`src/rtl/cache_pkg.sv`:
```
// Shared definitions for the data-cache responder.
//   OP_READ / OP_WRITE : request opcode encoding, used on both the CPU
//                        and the backing-memory side
//   state_e            : responder FSM states
//   index_of / tag_of  : split a byte address into line index and tag.
//                        The result is returned at full width so that one
//                        helper serves any ADDR_W / INDEX_W; callers keep
//                        only the low bits they need.
package cache_pkg;

    localparam logic OP_READ  = 1'b0;
    localparam logic OP_WRITE = 1'b1;

    // Widest address the split helpers accept.
    localparam int MAX_ADDR_W = 64;

    typedef enum logic [2:0] {
        ST_IDLE,
        ST_LOOKUP,
        ST_MEM_REQ,
        ST_MEM_WAIT,
        ST_RESP
    } state_e;

    // Line index: the word-address bits just above the byte offset.
    function automatic logic [MAX_ADDR_W-1:0] index_of(
        input logic [MAX_ADDR_W-1:0] addr,
        input int                    index_w
    );
        logic [MAX_ADDR_W-1:0] mask;
        mask = (MAX_ADDR_W'(1) << index_w) - MAX_ADDR_W'(1);
        return (addr >> 2) & mask;
    endfunction

    // Tag: everything above the index field.
    function automatic logic [MAX_ADDR_W-1:0] tag_of(
        input logic [MAX_ADDR_W-1:0] addr,
        input int                    index_w
    );
        return addr >> (index_w + 2);
    endfunction

endpackage

```
`src/rtl/dcache_line_store.sv`:
```
// Direct-mapped line storage: one valid bit, tag and data word per line.
//   clk, reset        : clock; synchronous active-high reset clears all
//                       valid bits (tag and data are left as they are)
//   rd_index          : combinational read port address
//   rd_valid/tag/data : contents of line rd_index
//   we                : write strobe; marks line wr_index valid and stores
//                       wr_tag / wr_data into it
module dcache_line_store
    import cache_pkg::*;
#(
    parameter int INDEX_W = 4,
    parameter int TAG_W   = 26,
    parameter int DATA_W  = 32
) (
    input  logic               clk,
    input  logic               reset,
    input  logic [INDEX_W-1:0] rd_index,
    output logic               rd_valid,
    output logic [TAG_W-1:0]   rd_tag,
    output logic [DATA_W-1:0]  rd_data,
    input  logic               we,
    input  logic [INDEX_W-1:0] wr_index,
    input  logic [TAG_W-1:0]   wr_tag,
    input  logic [DATA_W-1:0]  wr_data
);

    localparam int LINES = 1 << INDEX_W;

    logic [LINES-1:0]  valid_q, valid_d;
    logic [TAG_W-1:0]  tag_q  [LINES];
    logic [TAG_W-1:0]  tag_d  [LINES];
    logic [DATA_W-1:0] data_q [LINES];
    logic [DATA_W-1:0] data_d [LINES];

    always_comb begin
        valid_d = valid_q;
        tag_d   = tag_q;
        data_d  = data_q;
        if (we) begin
            valid_d[wr_index] = 1'b1;
            tag_d[wr_index]   = wr_tag;
            data_d[wr_index]  = wr_data;
        end
    end

    always_ff @(posedge clk) begin
        if (reset) begin
            valid_q <= '0;
        end else begin
            valid_q <= valid_d;
        end
    end

    // Tag and data carry no reset: a line is only trusted once its valid
    // bit has been set by a fill.
    always_ff @(posedge clk) begin
        tag_q  <= tag_d;
        data_q <= data_d;
    end

    assign rd_valid = valid_q[rd_index];
    assign rd_tag   = tag_q[rd_index];
    assign rd_data  = data_q[rd_index];

endmodule

```
`src/rtl/dcache_responder.sv`:
```
// Blocking, direct-mapped, write-through, no-write-allocate cache with
// one-word lines, sitting between one CPU memory port and a backing memory.
//   clk, reset            : clock; synchronous active-high reset
//   req_*                 : CPU request channel (valid/ready), op 0=READ 1=WRITE
//   resp_*                : CPU response channel; resp_data is 0 for writes
//   mem_req_*             : backing-memory request channel (valid/ready)
//   mem_resp_valid/data   : backing-memory response, always accepted
//   hit_count, miss_count : lookup statistics, wrapping modulo 2^32
module dcache_responder
    import cache_pkg::*;
#(
    parameter int ADDR_W  = 32,
    parameter int DATA_W  = 32,
    parameter int INDEX_W = 4
) (
    input  logic              clk,
    input  logic              reset,
    input  logic              req_valid,
    output logic              req_ready,
    input  logic              req_op,
    input  logic [ADDR_W-1:0] req_addr,
    input  logic [DATA_W-1:0] req_wdata,
    output logic              resp_valid,
    input  logic              resp_ready,
    output logic [DATA_W-1:0] resp_data,
    output logic              mem_req_valid,
    input  logic              mem_req_ready,
    output logic              mem_req_op,
    output logic [ADDR_W-1:0] mem_req_addr,
    output logic [DATA_W-1:0] mem_req_wdata,
    input  logic              mem_resp_valid,
    input  logic [DATA_W-1:0] mem_resp_data,
    output logic [31:0]       hit_count,
    output logic [31:0]       miss_count
);

    localparam int TAG_W = ADDR_W - INDEX_W - 2;

    state_e            state_q, state_d;
    logic              op_q, op_d;
    logic [ADDR_W-1:0] addr_q, addr_d;
    logic [DATA_W-1:0] wdata_q, wdata_d;
    logic [DATA_W-1:0] resp_data_q, resp_data_d;
    logic [31:0]       hit_count_q, hit_count_d;
    logic [31:0]       miss_count_q, miss_count_d;

    logic [MAX_ADDR_W-1:0] idx_full, tag_full;
    logic [INDEX_W-1:0]    line_idx;
    logic [TAG_W-1:0]      line_tag;
    logic                  unused_split_bits;

    logic              rd_valid;
    logic [TAG_W-1:0]  rd_tag;
    logic [DATA_W-1:0] rd_data;
    logic              hit;
    logic              line_we;
    logic [DATA_W-1:0] line_wdata;

    // The lookup always works on the held address, so a request that
    // changes on the CPU side after the handshake cannot disturb it.
    always_comb begin
        idx_full = index_of(MAX_ADDR_W'(addr_q), INDEX_W);
        tag_full = tag_of(MAX_ADDR_W'(addr_q), INDEX_W);
        line_idx = idx_full[INDEX_W-1:0];
        line_tag = tag_full[TAG_W-1:0];
    end

    assign unused_split_bits = ^{idx_full[MAX_ADDR_W-1:INDEX_W],
                                 tag_full[MAX_ADDR_W-1:TAG_W]};

    assign hit = rd_valid && (rd_tag == line_tag);

    dcache_line_store #(
        .INDEX_W (INDEX_W),
        .TAG_W   (TAG_W),
        .DATA_W  (DATA_W)
    ) u_lines (
        .clk      (clk),
        .reset    (reset),
        .rd_index (line_idx),
        .rd_valid (rd_valid),
        .rd_tag   (rd_tag),
        .rd_data  (rd_data),
        .we       (line_we),
        .wr_index (line_idx),
        .wr_tag   (line_tag),
        .wr_data  (line_wdata)
    );

    // State register plus the control/status registers that reset.
    always_ff @(posedge clk) begin
        if (reset) begin
            state_q      <= ST_IDLE;
            resp_data_q  <= '0;
            hit_count_q  <= '0;
            miss_count_q <= '0;
        end else begin
            state_q      <= state_d;
            resp_data_q  <= resp_data_d;
            hit_count_q  <= hit_count_d;
            miss_count_q <= miss_count_d;
        end
    end

    // Request holding register: plain data, only loaded on a handshake.
    always_ff @(posedge clk) begin
        op_q    <= op_d;
        addr_q  <= addr_d;
        wdata_q <= wdata_d;
    end

    // Next-state logic.
    always_comb begin
        state_d = state_q;
        case (state_q)
            ST_IDLE:     if (req_valid)      state_d = ST_LOOKUP;
            ST_LOOKUP:   state_d = (op_q == OP_READ && hit) ? ST_RESP : ST_MEM_REQ;
            ST_MEM_REQ:  if (mem_req_ready)  state_d = ST_MEM_WAIT;
            ST_MEM_WAIT: if (mem_resp_valid) state_d = ST_RESP;
            ST_RESP:     if (resp_ready)     state_d = ST_IDLE;
            default:     state_d = ST_IDLE;
        endcase
    end

    // Datapath, counter and line-store updates.
    always_comb begin
        op_d         = op_q;
        addr_d       = addr_q;
        wdata_d      = wdata_q;
        resp_data_d  = resp_data_q;
        hit_count_d  = hit_count_q;
        miss_count_d = miss_count_q;
        line_we      = 1'b0;
        line_wdata   = wdata_q;
        case (state_q)
            ST_IDLE: begin
                if (req_valid) begin
                    op_d    = req_op;
                    addr_d  = req_addr;
                    wdata_d = req_wdata;
                end
            end
            ST_LOOKUP: begin
                if (hit) begin
                    hit_count_d = hit_count_q + 32'd1;
                end else begin
                    miss_count_d = miss_count_q + 32'd1;
                end
                if (op_q == OP_READ && hit) begin
                    resp_data_d = rd_data;
                end
            end
            ST_MEM_WAIT: begin
                if (mem_resp_valid) begin
                    if (op_q == OP_READ) begin
                        resp_data_d = mem_resp_data;
                        line_we     = 1'b1;
                        line_wdata  = mem_resp_data;
                    end else begin
                        // Write hits keep the line coherent with memory;
                        // write misses never allocate.
                        resp_data_d = '0;
                        line_we     = hit;
                        line_wdata  = wdata_q;
                    end
                end
            end
            default: ;
        endcase
        // A backing response landing in the reset cycle must not touch the
        // lines that reset is about to invalidate.
        if (reset) begin
            line_we = 1'b0;
        end
    end

    // Outputs. mem_req_valid is also masked by reset so an in-flight
    // backing request disappears in the reset cycle itself.
    always_comb begin
        req_ready     = (state_q == ST_IDLE);
        resp_valid    = (state_q == ST_RESP);
        resp_data     = resp_data_q;
        mem_req_valid = (state_q == ST_MEM_REQ) && !reset;
        mem_req_op    = 1'b0;
        mem_req_addr  = '0;
        mem_req_wdata = '0;
        if (state_q == ST_MEM_REQ) begin
            mem_req_op    = op_q;
            mem_req_addr  = {addr_q[ADDR_W-1:2], 2'b00};
            mem_req_wdata = wdata_q;
        end
        hit_count  = hit_count_q;
        miss_count = miss_count_q;
    end

endmodule

```
`config.mk`:
```
export PLATFORM = ihp-sg13g2
export DESIGN_NAME = dcache_responder
export DESIGN_NICKNAME = d
export VERILOG_FILES = /design/src/rtl/cache_pkg.sv /design/src/rtl/dcache_line_store.sv /design/src/rtl/dcache_responder.sv
export SDC_FILE = /design/constraint.sdc
export NUM_CORES = 1
export LEC_CHECK = 0
export BUFFER_PORTS_ARGS = -buffer_cell sg13g2_buf_1
export CAP_MARGIN = 0
export CORE_MARGIN = 17
export CORE_UTILIZATION = 30
export DETAILED_ROUTE_END_ITERATION = 8
export GPL_TIMING_DRIVEN = 0
export SYNTH_ARGS = -nofsm -noshare
export SYNTH_HDL_FRONTEND = slang
export SYNTH_SLANG_ARGS = --single-unit
```
`constraint.sdc`:
```
create_clock -name clk -period 4 [get_ports clk]
set_input_delay 0.2 -clock clk [delete_from_list [all_inputs] [get_ports clk]]
set_output_delay 0.2 -clock clk [all_outputs]
set_load 0.005 [all_outputs]
```
==> results of run 1 <==
through the flow:
| step | TNS [ps] | power (W) | utilization | worst slack, ps |
|---|---|---|---|---|
| 2_1_floorplan | 0 | 0.01814 | - | 1762 |
| 3_3_place_gp | 0 | 0.01909 | 0.3331 | 592.3 |
| 3_5_place_dp | -1011530 | 0.01937 | 0.3403 | -1782 |
| 4_1_cts | 0 | 0.03028 | 0.3741 | 5.990 |
| 5_1_grt | 0 | 0.03100 | 0.3749 | 14.29 |
| 6_report | 0 | 0.03028 | 0.3749 | 217.9 |
flip-flops by register name (all words and copies together), names as in the netlist, 16 cells and up:
| signal | cells |
|---|---|
| u_lines.tag_q | 416 |
| u_lines.data_q | 512 |
| wdata_q | 32 |
| miss_count | 32 |
| u_lines.valid_q | 16 |
| resp_data | 32 |
| addr_q | 30 |
| hit_count | 32 |
worst min-delay path by stage:
stage,startpoint,to
2_1_floorplan,u_lines.valid_q[5],u_lines.valid_q[5]
3_3_place_gp,u_lines.valid_q[14],u_lines.valid_q[14]
3_5_place_dp,u_lines.valid_q[7],u_lines.valid_q[7]
4_1_cts,mem_resp_data[9],resp_data[9]
5_1_grt,req_valid,state_q[0]
6_report,req_valid,state_q[0]
cells in the mapped netlist, types with 40 or more instances:
library cell,instances,area [sq um]
a221oi_1,70,1016
mux4_1,257,9792
dfrbpq_1,1106,54180
a21oi_1,48,435.5
and2_1,81,734.8
buf_1,241,1749
nor2_1,77,558.8
inv_1,85,462.7
nand3_1,43,390.1
buf_8,78,1840
buf_4,42,609.6
nand2_1,40,290.3
mux2_1,1137,20630
kinds of logic (layout without fill, tap and decap cells):
group / count (synthesis) / count (layout) / synth area share
other: 2 / 1108 / 0.0001484
AND/OR/NAND/NOR: 426 / 426 / 0.04006
XOR/XNOR: 39 / 39 / 0.005789
multiplexers: 1394 / 1394 / 0.3111
flip-flops: 1106 / 1106 / 0.5541
AO/OA/AOI/OAI: 199 / 199 / 0.02419
buffers and inverters: 505 / 1389 / 0.06463
worst min-delay path: cells and delay by family:
| family | cells | cell delay (ps) |
|---|---|---|
| mux | 1 | 120 |
| compound gates | 1 | 80 |
| buf+inv | 1 | 60 |
| simple gates | 1 | 30 |
power groups by stage:
stage | registers [W] | logic (W) | clock network (W)
after detailed placement | 0.0157 | 0.00371 | 0
after global routing | 0.0156 | 0.00405 | 0.0114
after floorplan | 0.0156 | 0.00255 | 0
after global placement | 0.0157 | 0.00343 | 0
final | 0.0155 | 0.00382 | 0.0109
after CTS | 0.0155 | 0.00378 | 0.0110
cell usage in the layout (no fill, tap or decap), types with 84 or more instances in the layout:
master and instances:
mux4_1 257, mux2_1 1137, dlygate4sd3_1 89, inv_1 85, dfrbpq_1 1106, buf_4 84
buf_8 90, buf_16 230, tiehi 1106, buf_1 748
cell type report:
cell class	count	area [sq um]
fillers	19118	202100
flip-flops and latches	1106	54180
multi-input cells	2058	37300
clock buffers	201	9074
tie cells	1108	8041
repair buffers	683	6287
plain buffers	419	5859
inverters	86	469.9
timing repair:
action,CTS,global route
endpoints found under the setup margin,1042,432
hold endpoints to repair,87,2
pin swaps,5,4
gates resized for setup,110,33
setup buffers,8,5
hold buffers,87,2
per-layer routing:
metal,up-vias,share of wire
Metal5,-,0.0013
Metal4,17,0.022
Metal3,660,0.47
Metal2,16430,0.51
Metal1,17443,-
==> impl_results.md, run 1 <==
- Tap Cells: 0
- Area Overhead vs Synth: 23.96%
- Max VDD drop: 4.673 mV
- Rows: 150
- Min-delay worst type: in -> reg
- Synthesized flop and latch total: 1106
- Fmax: 264.4 MHz
- Setup crit end: u_lines.tag_q[205]
- Startpoint Class: flip-flop
- Die area: 365900 sq um
- Post-Synthesis Cells: 3671
- Minimum clock period: 3782 ps
- Mapped Avg Cell Area: 26.64 sq um
- Share of post-route cells with drive strength above 1: 0.08638
- Detailed Place HPWL: 186.8 mm
- Metal3 Wirelength: 112.5 mm
- CP required: 4290 ps
- Worst reg2reg path depth: 20
- Final period utilization: 0.9455
- Reg clk slew, reported paths: 30 ps
- Num CTS Buffers: 188
- Core ar.: 323300 sq um
- WP data arrival: 4070 ps
- First drt pass iteration count: 5
- Non-Filler Instances: 5661
- Final nets: 5753
- Net switching power: 0.005650 W
- Cell family with the largest share of critical-path delay: buffers and inverters
- YS warnings: 1
- Worst Hold Path Cells: 4
- DRT Metal2 WL: 120.9 mm
- GRT Overall Usage: 0.08208
- Share of power burned in registers: 0.513
- GRT overflow: 0
- Reg2Reg Setup Slack: 220 ps
- Worst Skew: 34.79 ps
- GPL Wtd Cong: 0.5095
- Hold Violations, Final: 0
- Final Max Tran Viols: 0
- Area after DPL: 110000 sq um
- Metal4 GRT Util: 0.001503
- Cell area after layout: 121200 sq um
- Die H: 604.9 um
- Post-synth cell types: 36
- Reg-to-Reg Start: addr_q[2]
- Antenna viol nets, final: 0
- Setup crit start: addr_q[2]
- Pwr per Cell Area: 249.8 nW/um^2
- Clk buf depth: 4
- Seq/Total Area, Yosys: 0.5541
- Synthesized area: 97790 sq um
- WS Path Type: reg -> reg
- Vias/cell: 6.103
- Max-fanout violation count: 1
- Routed wire per std cell: 42.19 um
- Post-synth top flop: dfrbpq_1
- Reg-to-reg critical path endpoint: u_lines.tag_q[205]
- IO Count: 267
- Worst path depth: 20
- Worst-Margin Slew: 637.1 ps
- Metal3 Usage GRT: 0.1412
- TritonCTS clock tree: built
- Initial Util: 0.3024
- Crit-path max FO: 8
- Die Wd: 604.9 um
- Sw frac: 0.1866
- Final wirelength: 238.8 mm
- Metal4 WL: 5.190 mm
- Pint: 0.02462 W
- I/O Buffers: 262
- Leak: 13520 nW
- Most frequent cell on the critical path: buf_8
- CTS Root Cell: buf_16
- Dpl cells: 5358
- CP max stage cell: buf_1
- Metal2 usage in global routing: 0.1895
- Unrepaired setup endpoints after global routing: false
- Final setup vio count: 0
- First-pass GRT wire length: 334.5 mm
- Clock power share: 0.361
- CTS sink cnt: 1106
- DRC viols: 0
- Diode count: 0
- Hold WS: 105.3 ps
- CP Buf/Inv Count: 11
- Highest cell delay on the worst timing path: 410 ps
- Largest net degree at the start of global routing: 17
- Relative slew slack: 0.7459
- DR vias: 34550
- Initial antenna violation count: 5
- Maxcap violations: 0
- Gate power share: 0.126
- Worst skew pair latency: 440 ps
- Status: complete, but fails checks
- Crit. End Element: flip-flop
- Crit path cell chain: buf_16 > buf_8 > buf_4 > mux2_1 > mux4_1 > xor2_1 > nor4_2 > nand3_1 > buf_2 > a22oi_1 > buf_2 > nand4_1 > buf_8 > buf_16 > buf_2 > a21oi_2 > buf_8 > buf_8 > buf_1 > mux2_1
- DR iter-0 viols: 1979
- Depth of the CTS H-tree: 5
- Busiest layer in global routing: Metal2
- Number of global-route vias before repair: 37071
- Failing checks: fanout limit
(Power assumes the default switching activity.)
==> run 2: changes to the inputs <==
--- a/config.mk
+++ b/config.mk
@@ -5,12 +5,14 @@
 export SDC_FILE = /design/constraint.sdc
 export NUM_CORES = 1
 export LEC_CHECK = 0
+export ABC_AREA = 1
 export BUFFER_PORTS_ARGS = -buffer_cell sg13g2_buf_1
 export CAP_MARGIN = 0
 export CORE_MARGIN = 17
 export CORE_UTILIZATION = 30
 export DETAILED_ROUTE_END_ITERATION = 8
 export GPL_TIMING_DRIVEN = 0
+export REMOVE_ABC_BUFFERS = 1
 export SYNTH_ARGS = -nofsm -noshare
 export SYNTH_HDL_FRONTEND = slang
 export SYNTH_SLANG_ARGS = --single-unit
==> run 2 against run 1 <==
  * The flow still finishes with violations (fanout limit)
  * Critical path depth up 4
  * Register-to-register slack worse by 50 ps
  * Combinational power up 75%
  * Critical endpoint is now u_lines.data_q[306]
  * Non-clock buffer count up 9
  * First-iteration DRC count up 76%
  * Wire length up 13%
  * Largest cell class unchanged
  * Total power up 12%
  * Critical path type unchanged
==> impl_results.md, run 2 <==
- First-pass GRT wire length: 382.6 mm (+14%)
- # fillers: 20921 (+9.4%)
- Area after DPL: 106400 sq um (-3.3%)
- Leak: 14030 nW (+3.8%)
- TritonCTS clock tree: built
- GRT Overall Usage: 0.09029 (+0.008211)
- Failing checks: fanout limit
- Post-synthesis compound-gate area fraction: 0.1435 (+0.1193)
- Post-synth top flop: dfrbpq_1
- Max reg flops: 512 (unchanged)
- CP max stage cell: dfrbpq_1
- DR vias: 46331 (+34%)
- Multiplexer share of the synthesized area: 0.01162 (-0.2995)
- Relative slew slack: 0.7959 (+0.05002)
- Final period utilization: 0.9576 (+0.01210)
- Synth top area share: 0.5420 (-0.01203)
- Crit-path max FO: 8 (unchanged)
- Area Overhead vs Synth: 17.22%
- Cell family with the largest share of critical-path delay: buffers and inverters
- Synth top area cells: dfrbpq_1 54%, nand2_1 11%, a22oi_1 5.7%
- Fmax: 261.1 MHz (-1.3%)
- Worst Hold Path Cells: 2 (-2)
- Gate power share: 0.196 (+0.070)
- Routed wire per std cell: 35.37 um (-16%)
- Most frequent cell on the critical path: buf_1
- Status: complete, but fails checks
- Final WS setup: 169.5 ps (-48.38 ps)
- Depth of the CTS H-tree: 5 (unchanged)
- Synth cell count leaders: 1465 x nand2_1, 1106 x dfrbpq_1, 528 x a22oi_1
- Top flop regs: u_lines.data_q x512, u_lines.tag_q x416
- Hold WS: 94.99 ps (-10.31 ps)
- Worst skew pair latency: 430 ps (about the same)
- Number of global-route vias before repair: 46039 (+24%)
- CP required: 4310 ps (+20 ps)
- WP data arrival: 4140 ps (+70 ps)
- Post-synth cell types: 35 (-2.8%)
- Initial Util: 0.3016 (-0.0008494)
- Max VDD drop: 18.47 mV (+300%)
- Pwr per Cell Area: 290.6 nW/um^2 (+16%)
- Die H: 611.3 um (+1.1%)
- Most common cell after layout, fill and taps aside: nand2_1
- Sw frac: 0.2626 (+0.07602)
- Synthesized area: 99980 sq um (+2.2%)
- Largest Register: u_lines.data_q
- WS Path Type: reg -> reg
- Hold Violations, Final: 0 (unchanged)
- Reg clk slew, reported paths: 30 ps (about the same)
- Maxcap violations: 0 (unchanged)
- Worst-Margin Slew: 511.6 ps (-125.4 ps)
- Largest net degree at the start of global routing: 17 (unchanged)
- Cell area after layout: 117200 sq um (-3.3%)
- Min-delay worst type: in -> reg
- Net switching power: 0.008945 W (+58%)
- IO Count: 267 (unchanged)
- Simple-gate share of the synthesized area: 0.1899 (+0.1499)
- Vias/cell: 6.070 (-0.55%)
- Pre-CTS setup slack: -2192 ps (-410.5 ps)
- Cell taking the most area after synthesis: dfrbpq_1
- YS warnings: 1 (unchanged)
- TNS Setup: 0 ps (unchanged)
- Share of post-route cells with drive strength above 1: 0.1090 (+0.02265)
- Mapped Avg Cell Area: 17.28 sq um (-35%)
- Tap Cells: 0 (unchanged)
- Synthesized flop and latch total: 1106 (unchanged)
- Initial antenna violation count: 7 (+2)
- GPL Wtd Cong: 0.4996 (-1.9%)
- Crit. End Element: flip-flop
- Worst reg2reg path depth: 24 (+20%)
- Final nets: 7720 (+34%)
- Worst path depth: 24 (+20%)
- Clock power share: 0.321 (-0.040)
- Detailed Place HPWL: 204.1 mm (+9.2%)
- Most frequent cells in the layout: 1461 x nand2_1, 1106 x dfrbpq_1, 1106 x tiehi, 862 x buf_1, 528 x a22oi_1
- CTS sink cnt: 1106 (unchanged)
- Antenna viol nets, final: 0 (unchanged)
- CP Buf/Inv Count: 11 (unchanged)
- Highest cell delay on the worst timing path: 260 ps (-150 ps)
- CTS Root Cell: buf_16
- Clk buf depth: 4 (unchanged)
- Rows: 152 (+1.3%)
- Final Max Tran Viols: 0 (unchanged)
- First drt pass iteration count: 5 (unchanged)
- Final setup vio count: 0 (unchanged)
- Crit path cell chain: inv_4 > nor2_2 > buf_1 > buf_1 > buf_2 > a22oi_1 > a21oi_2 > nor2_1 > nand2_1 > nor2b_2 > nand2_2 > nor3_2 > nand3_1 > buf_4 > o21ai_1 > buf_1 > buf_1 > nand4_1 > buf_1 > buf_1 > buf_2 > buf_1 > nand2_1 > nand2_1
- Core ar.: 331500 sq um (+2.5%)
- Final Core Density: 0.3535 (-0.02136)
- Startpoint Class: flip-flop
- Die area: 373700 sq um (+2.1%)
- GRT overflow: 0 (unchanged)
- Reg area: 54180 sq um (unchanged)
- Worst Skew: 24.13 ps (-10.66 ps)
- Final wirelength: 270.0 mm (+13%)
- Minimum clock period: 3830 ps (+48.38 ps)
- Share of power burned in registers: 0.483 (-0.030)
- Max-fanout violation count: 1 (unchanged)
- Seq/Total Area, Yosys: 0.5420 (-0.01203)
- Die Wd: 611.3 um (+1.1%)
- Top-count cell post-synth: nand2_1
- Num CTS Buffers: 188 (unchanged)
- DR iter-0 viols: 3484 (+76%)
- Largest family of logic cells by synthesized area: simple AND/OR/NAND/NOR gates
- XOR/XNOR share of the synthesized area: 0.006825 (+0.001036)
- Pint: 0.02510 W (+2.0%)
- Post-Synthesis Cells: 5787 (+58%)
- Multi-input logic area: 35210 sq um (-5.6%)
- DRC viols: 0 (unchanged)
- I/O Buffers: 262 (unchanged)
## run 2: worst register-to-register path, stage by stage (launching register included)
cell and delay [ps]:
dfrbpq_1 260, inv_4 60, nor2_2 110, buf_1 240
buf_1 200, buf_2 200, a22oi_1 100, a21oi_2 80
nor2_1 60, nand2_1 70, nor2b_2 170, nand2_2 90
nor3_2 130, nand3_1 120, buf_4 120, o21ai_1 140
buf_1 160, buf_1 200, nand4_1 200, buf_1 170
buf_1 210, buf_2 220, buf_1 250, nand2_1 90
nand2_1 60
## run 2: area by class of cell
cell class                      count  share of cell area
Timing Repair Buffer             1111             0.07856
Antenna cell                        2          0.00009289
Tie cell                         1108             0.06862
Clock inverter                      5           0.0002477
Inverter                          264             0.01270
Sequential cell                  1106              0.4623
Multi-Input combinational cell   3838              0.3004
Clock buffer                      199             0.07702
## run 2: final timing paths
check / startpoint / to / slack, ps
max: addr_q[3] / u_lines.data_q[306] / 170
max reg2reg: addr_q[3] / u_lines.data_q[306] / 170
min: req_wdata[5] / wdata_q[5] / 90
min reg2reg: u_lines.data_q[454] / u_lines.data_q[454] / 280
## run 2: cell families after synthesis
group | after synthesis
AOI/OAI and AO/OA | 1386
and+or+nand+nor | 2341
xor gates and xnor gates | 47
DFF | 1106
buffers and inverters | 841
other | 2
muxes | 64
## run 2: power groups by stage
stage               Clock, W  Combinational [W]  Sequential (W)
floorplan                  0            0.00323          0.0164
global placement           0            0.00577          0.0165
detailed placement         0            0.00650          0.0166
CTS                   0.0109            0.00661          0.0165
global route          0.0114            0.00727          0.0165
finish                0.0109            0.00668          0.0165
## run 2: repair_timing
item | 4_1_cts | 5_1_grt
pin swaps | 5 | 1
setup buffers | 12 | 5
hold buffers | 63 | 1
endpoints found under the setup margin | 1038 | 601
gates resized for setup | 132 | 84
endpoints found under the hold margin | 63 | 1
## run 2: stage by stage
| stage | instances | total power (W) |
|---|---|---|
| 2_1_floorplan | 6316 | 0.01964 |
| 6_report | 7633 | 0.03406 |
| 5_1_grt | 7632 | 0.03515 |
| 3_5_place_dp | 7356 | 0.02307 |
| 4_1_cts | 7628 | 0.03400 |
| 3_3_place_gp | 6578 | 0.02231 |
## run 2: routing by layer
metal / up-vias / global-route usage / wire length, um
Metal1: 22715 / - / -
Metal2: 21620 / 0.2036 / 126800
Metal3: 1910 / 0.1518 / 123500
Metal4: 86 / 0.008169 / 17530
Metal5: - / 0.002260 / 2231
==> run 3: changes to the inputs <==
--- a/config.mk
+++ b/config.mk
@@ -9,9 +9,10 @@
 export BUFFER_PORTS_ARGS = -buffer_cell sg13g2_buf_1
 export CAP_MARGIN = 0
 export CORE_MARGIN = 17
-export CORE_UTILIZATION = 30
+export CORE_UTILIZATION = 66
 export DETAILED_ROUTE_END_ITERATION = 8
 export GPL_TIMING_DRIVEN = 0
+export PLACE_DENSITY = 0.88
 export REMOVE_ABC_BUFFERS = 1
 export SYNTH_ARGS = -nofsm -noshare
 export SYNTH_HDL_FRONTEND = slang
==> run 3 against run 2 <==
  * The flow still finishes with violations (fanout limit)
  * Global-route usage increased by 11 points
  * Via count increased by 15%
  * Critical path depth unchanged
  * Register-to-register slack got worse by 150 ps
  * Maximum frequency decreased by 3.7%
  * Hold slack improved by 4.9 ps
  * Core utilization increased by 43 points
  * Wire length increased by 8.1%
  * Critical path type unchanged
  * Largest power group unchanged
==> impl_results.md, run 3 (same netlist as run 2, synthesis figures left out) <==
- Worst Skew: 20.69 ps (-3.443 ps)
- CTS sink cnt: 1106 (unchanged)
- Worst skew pair latency: 420 ps (about the same)
- Crit. End Element: flip-flop
- Relative slew slack: 0.7087 (-0.08724)
- Die area: 179100 sq um (-52%)
- Final Max Tran Viols: 0 (unchanged)
- First-pass GRT wire length: 409.8 mm (+7.1%)
- First drt pass iteration count: 6 (+1)
- CTS Root Cell: buf_16
- Num CTS Buffers: 188 (unchanged)
- Final Core Density: 0.7834 (+0.4298)
- Final period utilization: 0.9940 (+0.03638)
- Crit path cell chain: inv_1 > nor2_2 > buf_4 > inv_4 > buf_1 > buf_2 > a21oi_1 > nor2_1 > nand2_1 > nor2b_2 > nand2_2 > nor3_2 > nand3_1 > buf_4 > o21ai_1 > buf_2 > buf_1 > buf_1 > nand4_1 > buf_1 > buf_1 > buf_1 > buf_1 > o21ai_1
- CP Buf/Inv Count: 13 (+2)
- Worst-Margin Slew: 730.4 ps (+218.8 ps)
- Cell family with the largest share of critical-path delay: buffers and inverters
- Largest net degree at the start of global routing: 17 (unchanged)
- Routed wire per std cell: 38.27 um (+8.2%)
- Share of post-route cells with drive strength above 1: 0.1102 (+0.001193)
- Number of global-route vias before repair: 49398 (+7.3%)
- Max reg flops: 512 (unchanged)
- Final wirelength: 291.8 mm (+8.1%)
- I/O Buffers: 262 (unchanged)
- CP required: 4270 ps (-40 ps)
- Multi-input logic area: 35230 sq um (about the same)
- Hold WS: 99.92 ps (+4.928 ps)
- Fmax: 251.5 MHz (-3.7%)
- Initial Util: 0.6669 (+0.3653)
- CP max stage cell: nand4_1
- Status: complete, but fails checks
- Die Wd: 423.2 um (-31%)
- Most frequent cell on the critical path: buf_1
- Max-fanout violation count: 2 (+1)
- Reg area: 54190 sq um (about the same)
- GRT overflow: 0 (unchanged)
- Leak: 3007 nW (-79%)
- GRT Overall Usage: 0.1995 (+0.1092)
- DR iter-0 viols: 6448 (+85%)
- Core ar.: 149900 sq um (-55%)
- Rows: 102 (-33%)
- Detailed Place HPWL: 191.4 mm (-6.2%)
- Die H: 423.2 um (-31%)
- Clk buf depth: 4 (unchanged)
- DR vias: 53470 (+15%)
- Max VDD drop: 7.482 mV (-59%)
- Reg clk slew, reported paths: 30 ps (about the same)
- Depth of the CTS H-tree: 5 (unchanged)
- Crit-path max FO: 8 (unchanged)
- WP data arrival: 4240 ps (+100 ps)
- Largest Register: u_lines.data_q
- Most common cell after layout, fill and taps aside: nand2_1
- Antenna viol nets, final: 0 (unchanged)
- IO Count: 267 (unchanged)
- Hold Violations, Final: 0 (unchanged)
- Most frequent cells in the layout: 1461 x nand2_1, 1106 x tiehi, 1104 x dfrbpq_1, 853 x buf_1, 528 x a22oi_1
- Min-delay worst type: in -> reg
- Final nets: 7713 (-0.091%)
- TritonCTS clock tree: built
- Final setup vio count: 0 (unchanged)
- Area Overhead vs Synth: 17.46%
- Minimum clock period: 3976 ps (+145.5 ps)
- Highest cell delay on the worst timing path: 270 ps (about the same)
- Initial antenna violation count: 1 (-6)
- Tap Cells: 0 (unchanged)
- Failing checks: fanout limit
- Startpoint Class: flip-flop
- # fillers: 5103 (-76%)
- GPL Wtd Cong: 0.5073 (+1.5%)
- Top flop regs: u_lines.data_q x512, u_lines.tag_q x416
- Pwr per Cell Area: 292.4 nW/um^2 (+0.61%)
- WS Path Type: reg -> reg
- Maxcap violations: 0 (unchanged)
- DRC viols: 0 (unchanged)
- Vias/cell: 7.013 (+16%)
run 3: path summary, 6_finish.rpt:
check | start | to | slack [ps] | depth (start not counted)
max | addr_q[5] | u_lines.tag_q[308] | 20 | 24
min | reset | u_lines.valid_q[14] | 100 | 3
max reg2reg | addr_q[5] | u_lines.tag_q[308] | 20 | 24
min reg2reg | u_lines.data_q[170] | u_lines.data_q[170] | 290 | 2
run 3: where the power goes:
part	total (W)	switching (W)	internal, W
Clock	0.0110	0.00369	0.00728
Combinational	0.00689	0.00498	0.00191
Sequential	0.0165	0.000429	0.0161
Total	0.0343	0.00910	0.0252
run 3: what timing repair did:
item / CTS / global route
cloned: 0 / 0
setup buffers: 11 / 14
resized for setup: 213 / 51
setup endpoints to repair: 992 / 540
hold endpoints to repair: 63 / 0
pin swaps: 8 / 5
hold buffers: 63 / 0
run 3: metal layers:
layer / up-vias / wire (um) / track usage
Metal3: 5848 / 112700 / 0.2817
Metal1: 22698 / - / -
Metal2: 24538 / 122400 / 0.4690
Metal4: 386 / 52770 / 0.06610
Metal5: - / 3968 / 0.004831
run 3: stage by stage:
step | worst slack, ps | instance area [sq um] | std cells | power (W) | setup TNS (ps)
after floorplan | -2457 | 98900 | 6316 | 0.01964 | -2024960
after global placement | -9839 | 100800 | 6578 | 0.02186 | -8028460
after detailed placement | -1662 | 106300 | 7337 | 0.02266 | -769650
after CTS | 1.835 | 117100 | 7608 | 0.03371 | 0
after global routing | -45.21 | 117400 | 7621 | 0.03502 | -278.3
final | 24.00 | 117400 | 7624 | 0.03434 | 0
run 3: layout make-up:
| type | instances | area share |
|---|---|---|
| sequential | 1106 | 0.4614 |
| multi-input combinational | 3838 | 0.3000 |
| timing repair buffer | 1104 | 0.08000 |
| clock buffer | 200 | 0.07725 |
| tie | 1108 | 0.06848 |
| inverter | 264 | 0.01267 |
| antenna | 3 | 0.0001391 |
| clock inverter | 1 | 0.00004635 |
run 3: worst min-delay path, cell delays in order:
cell    delay [ps]
buf_1           70
buf_1          150
nor2_1          60
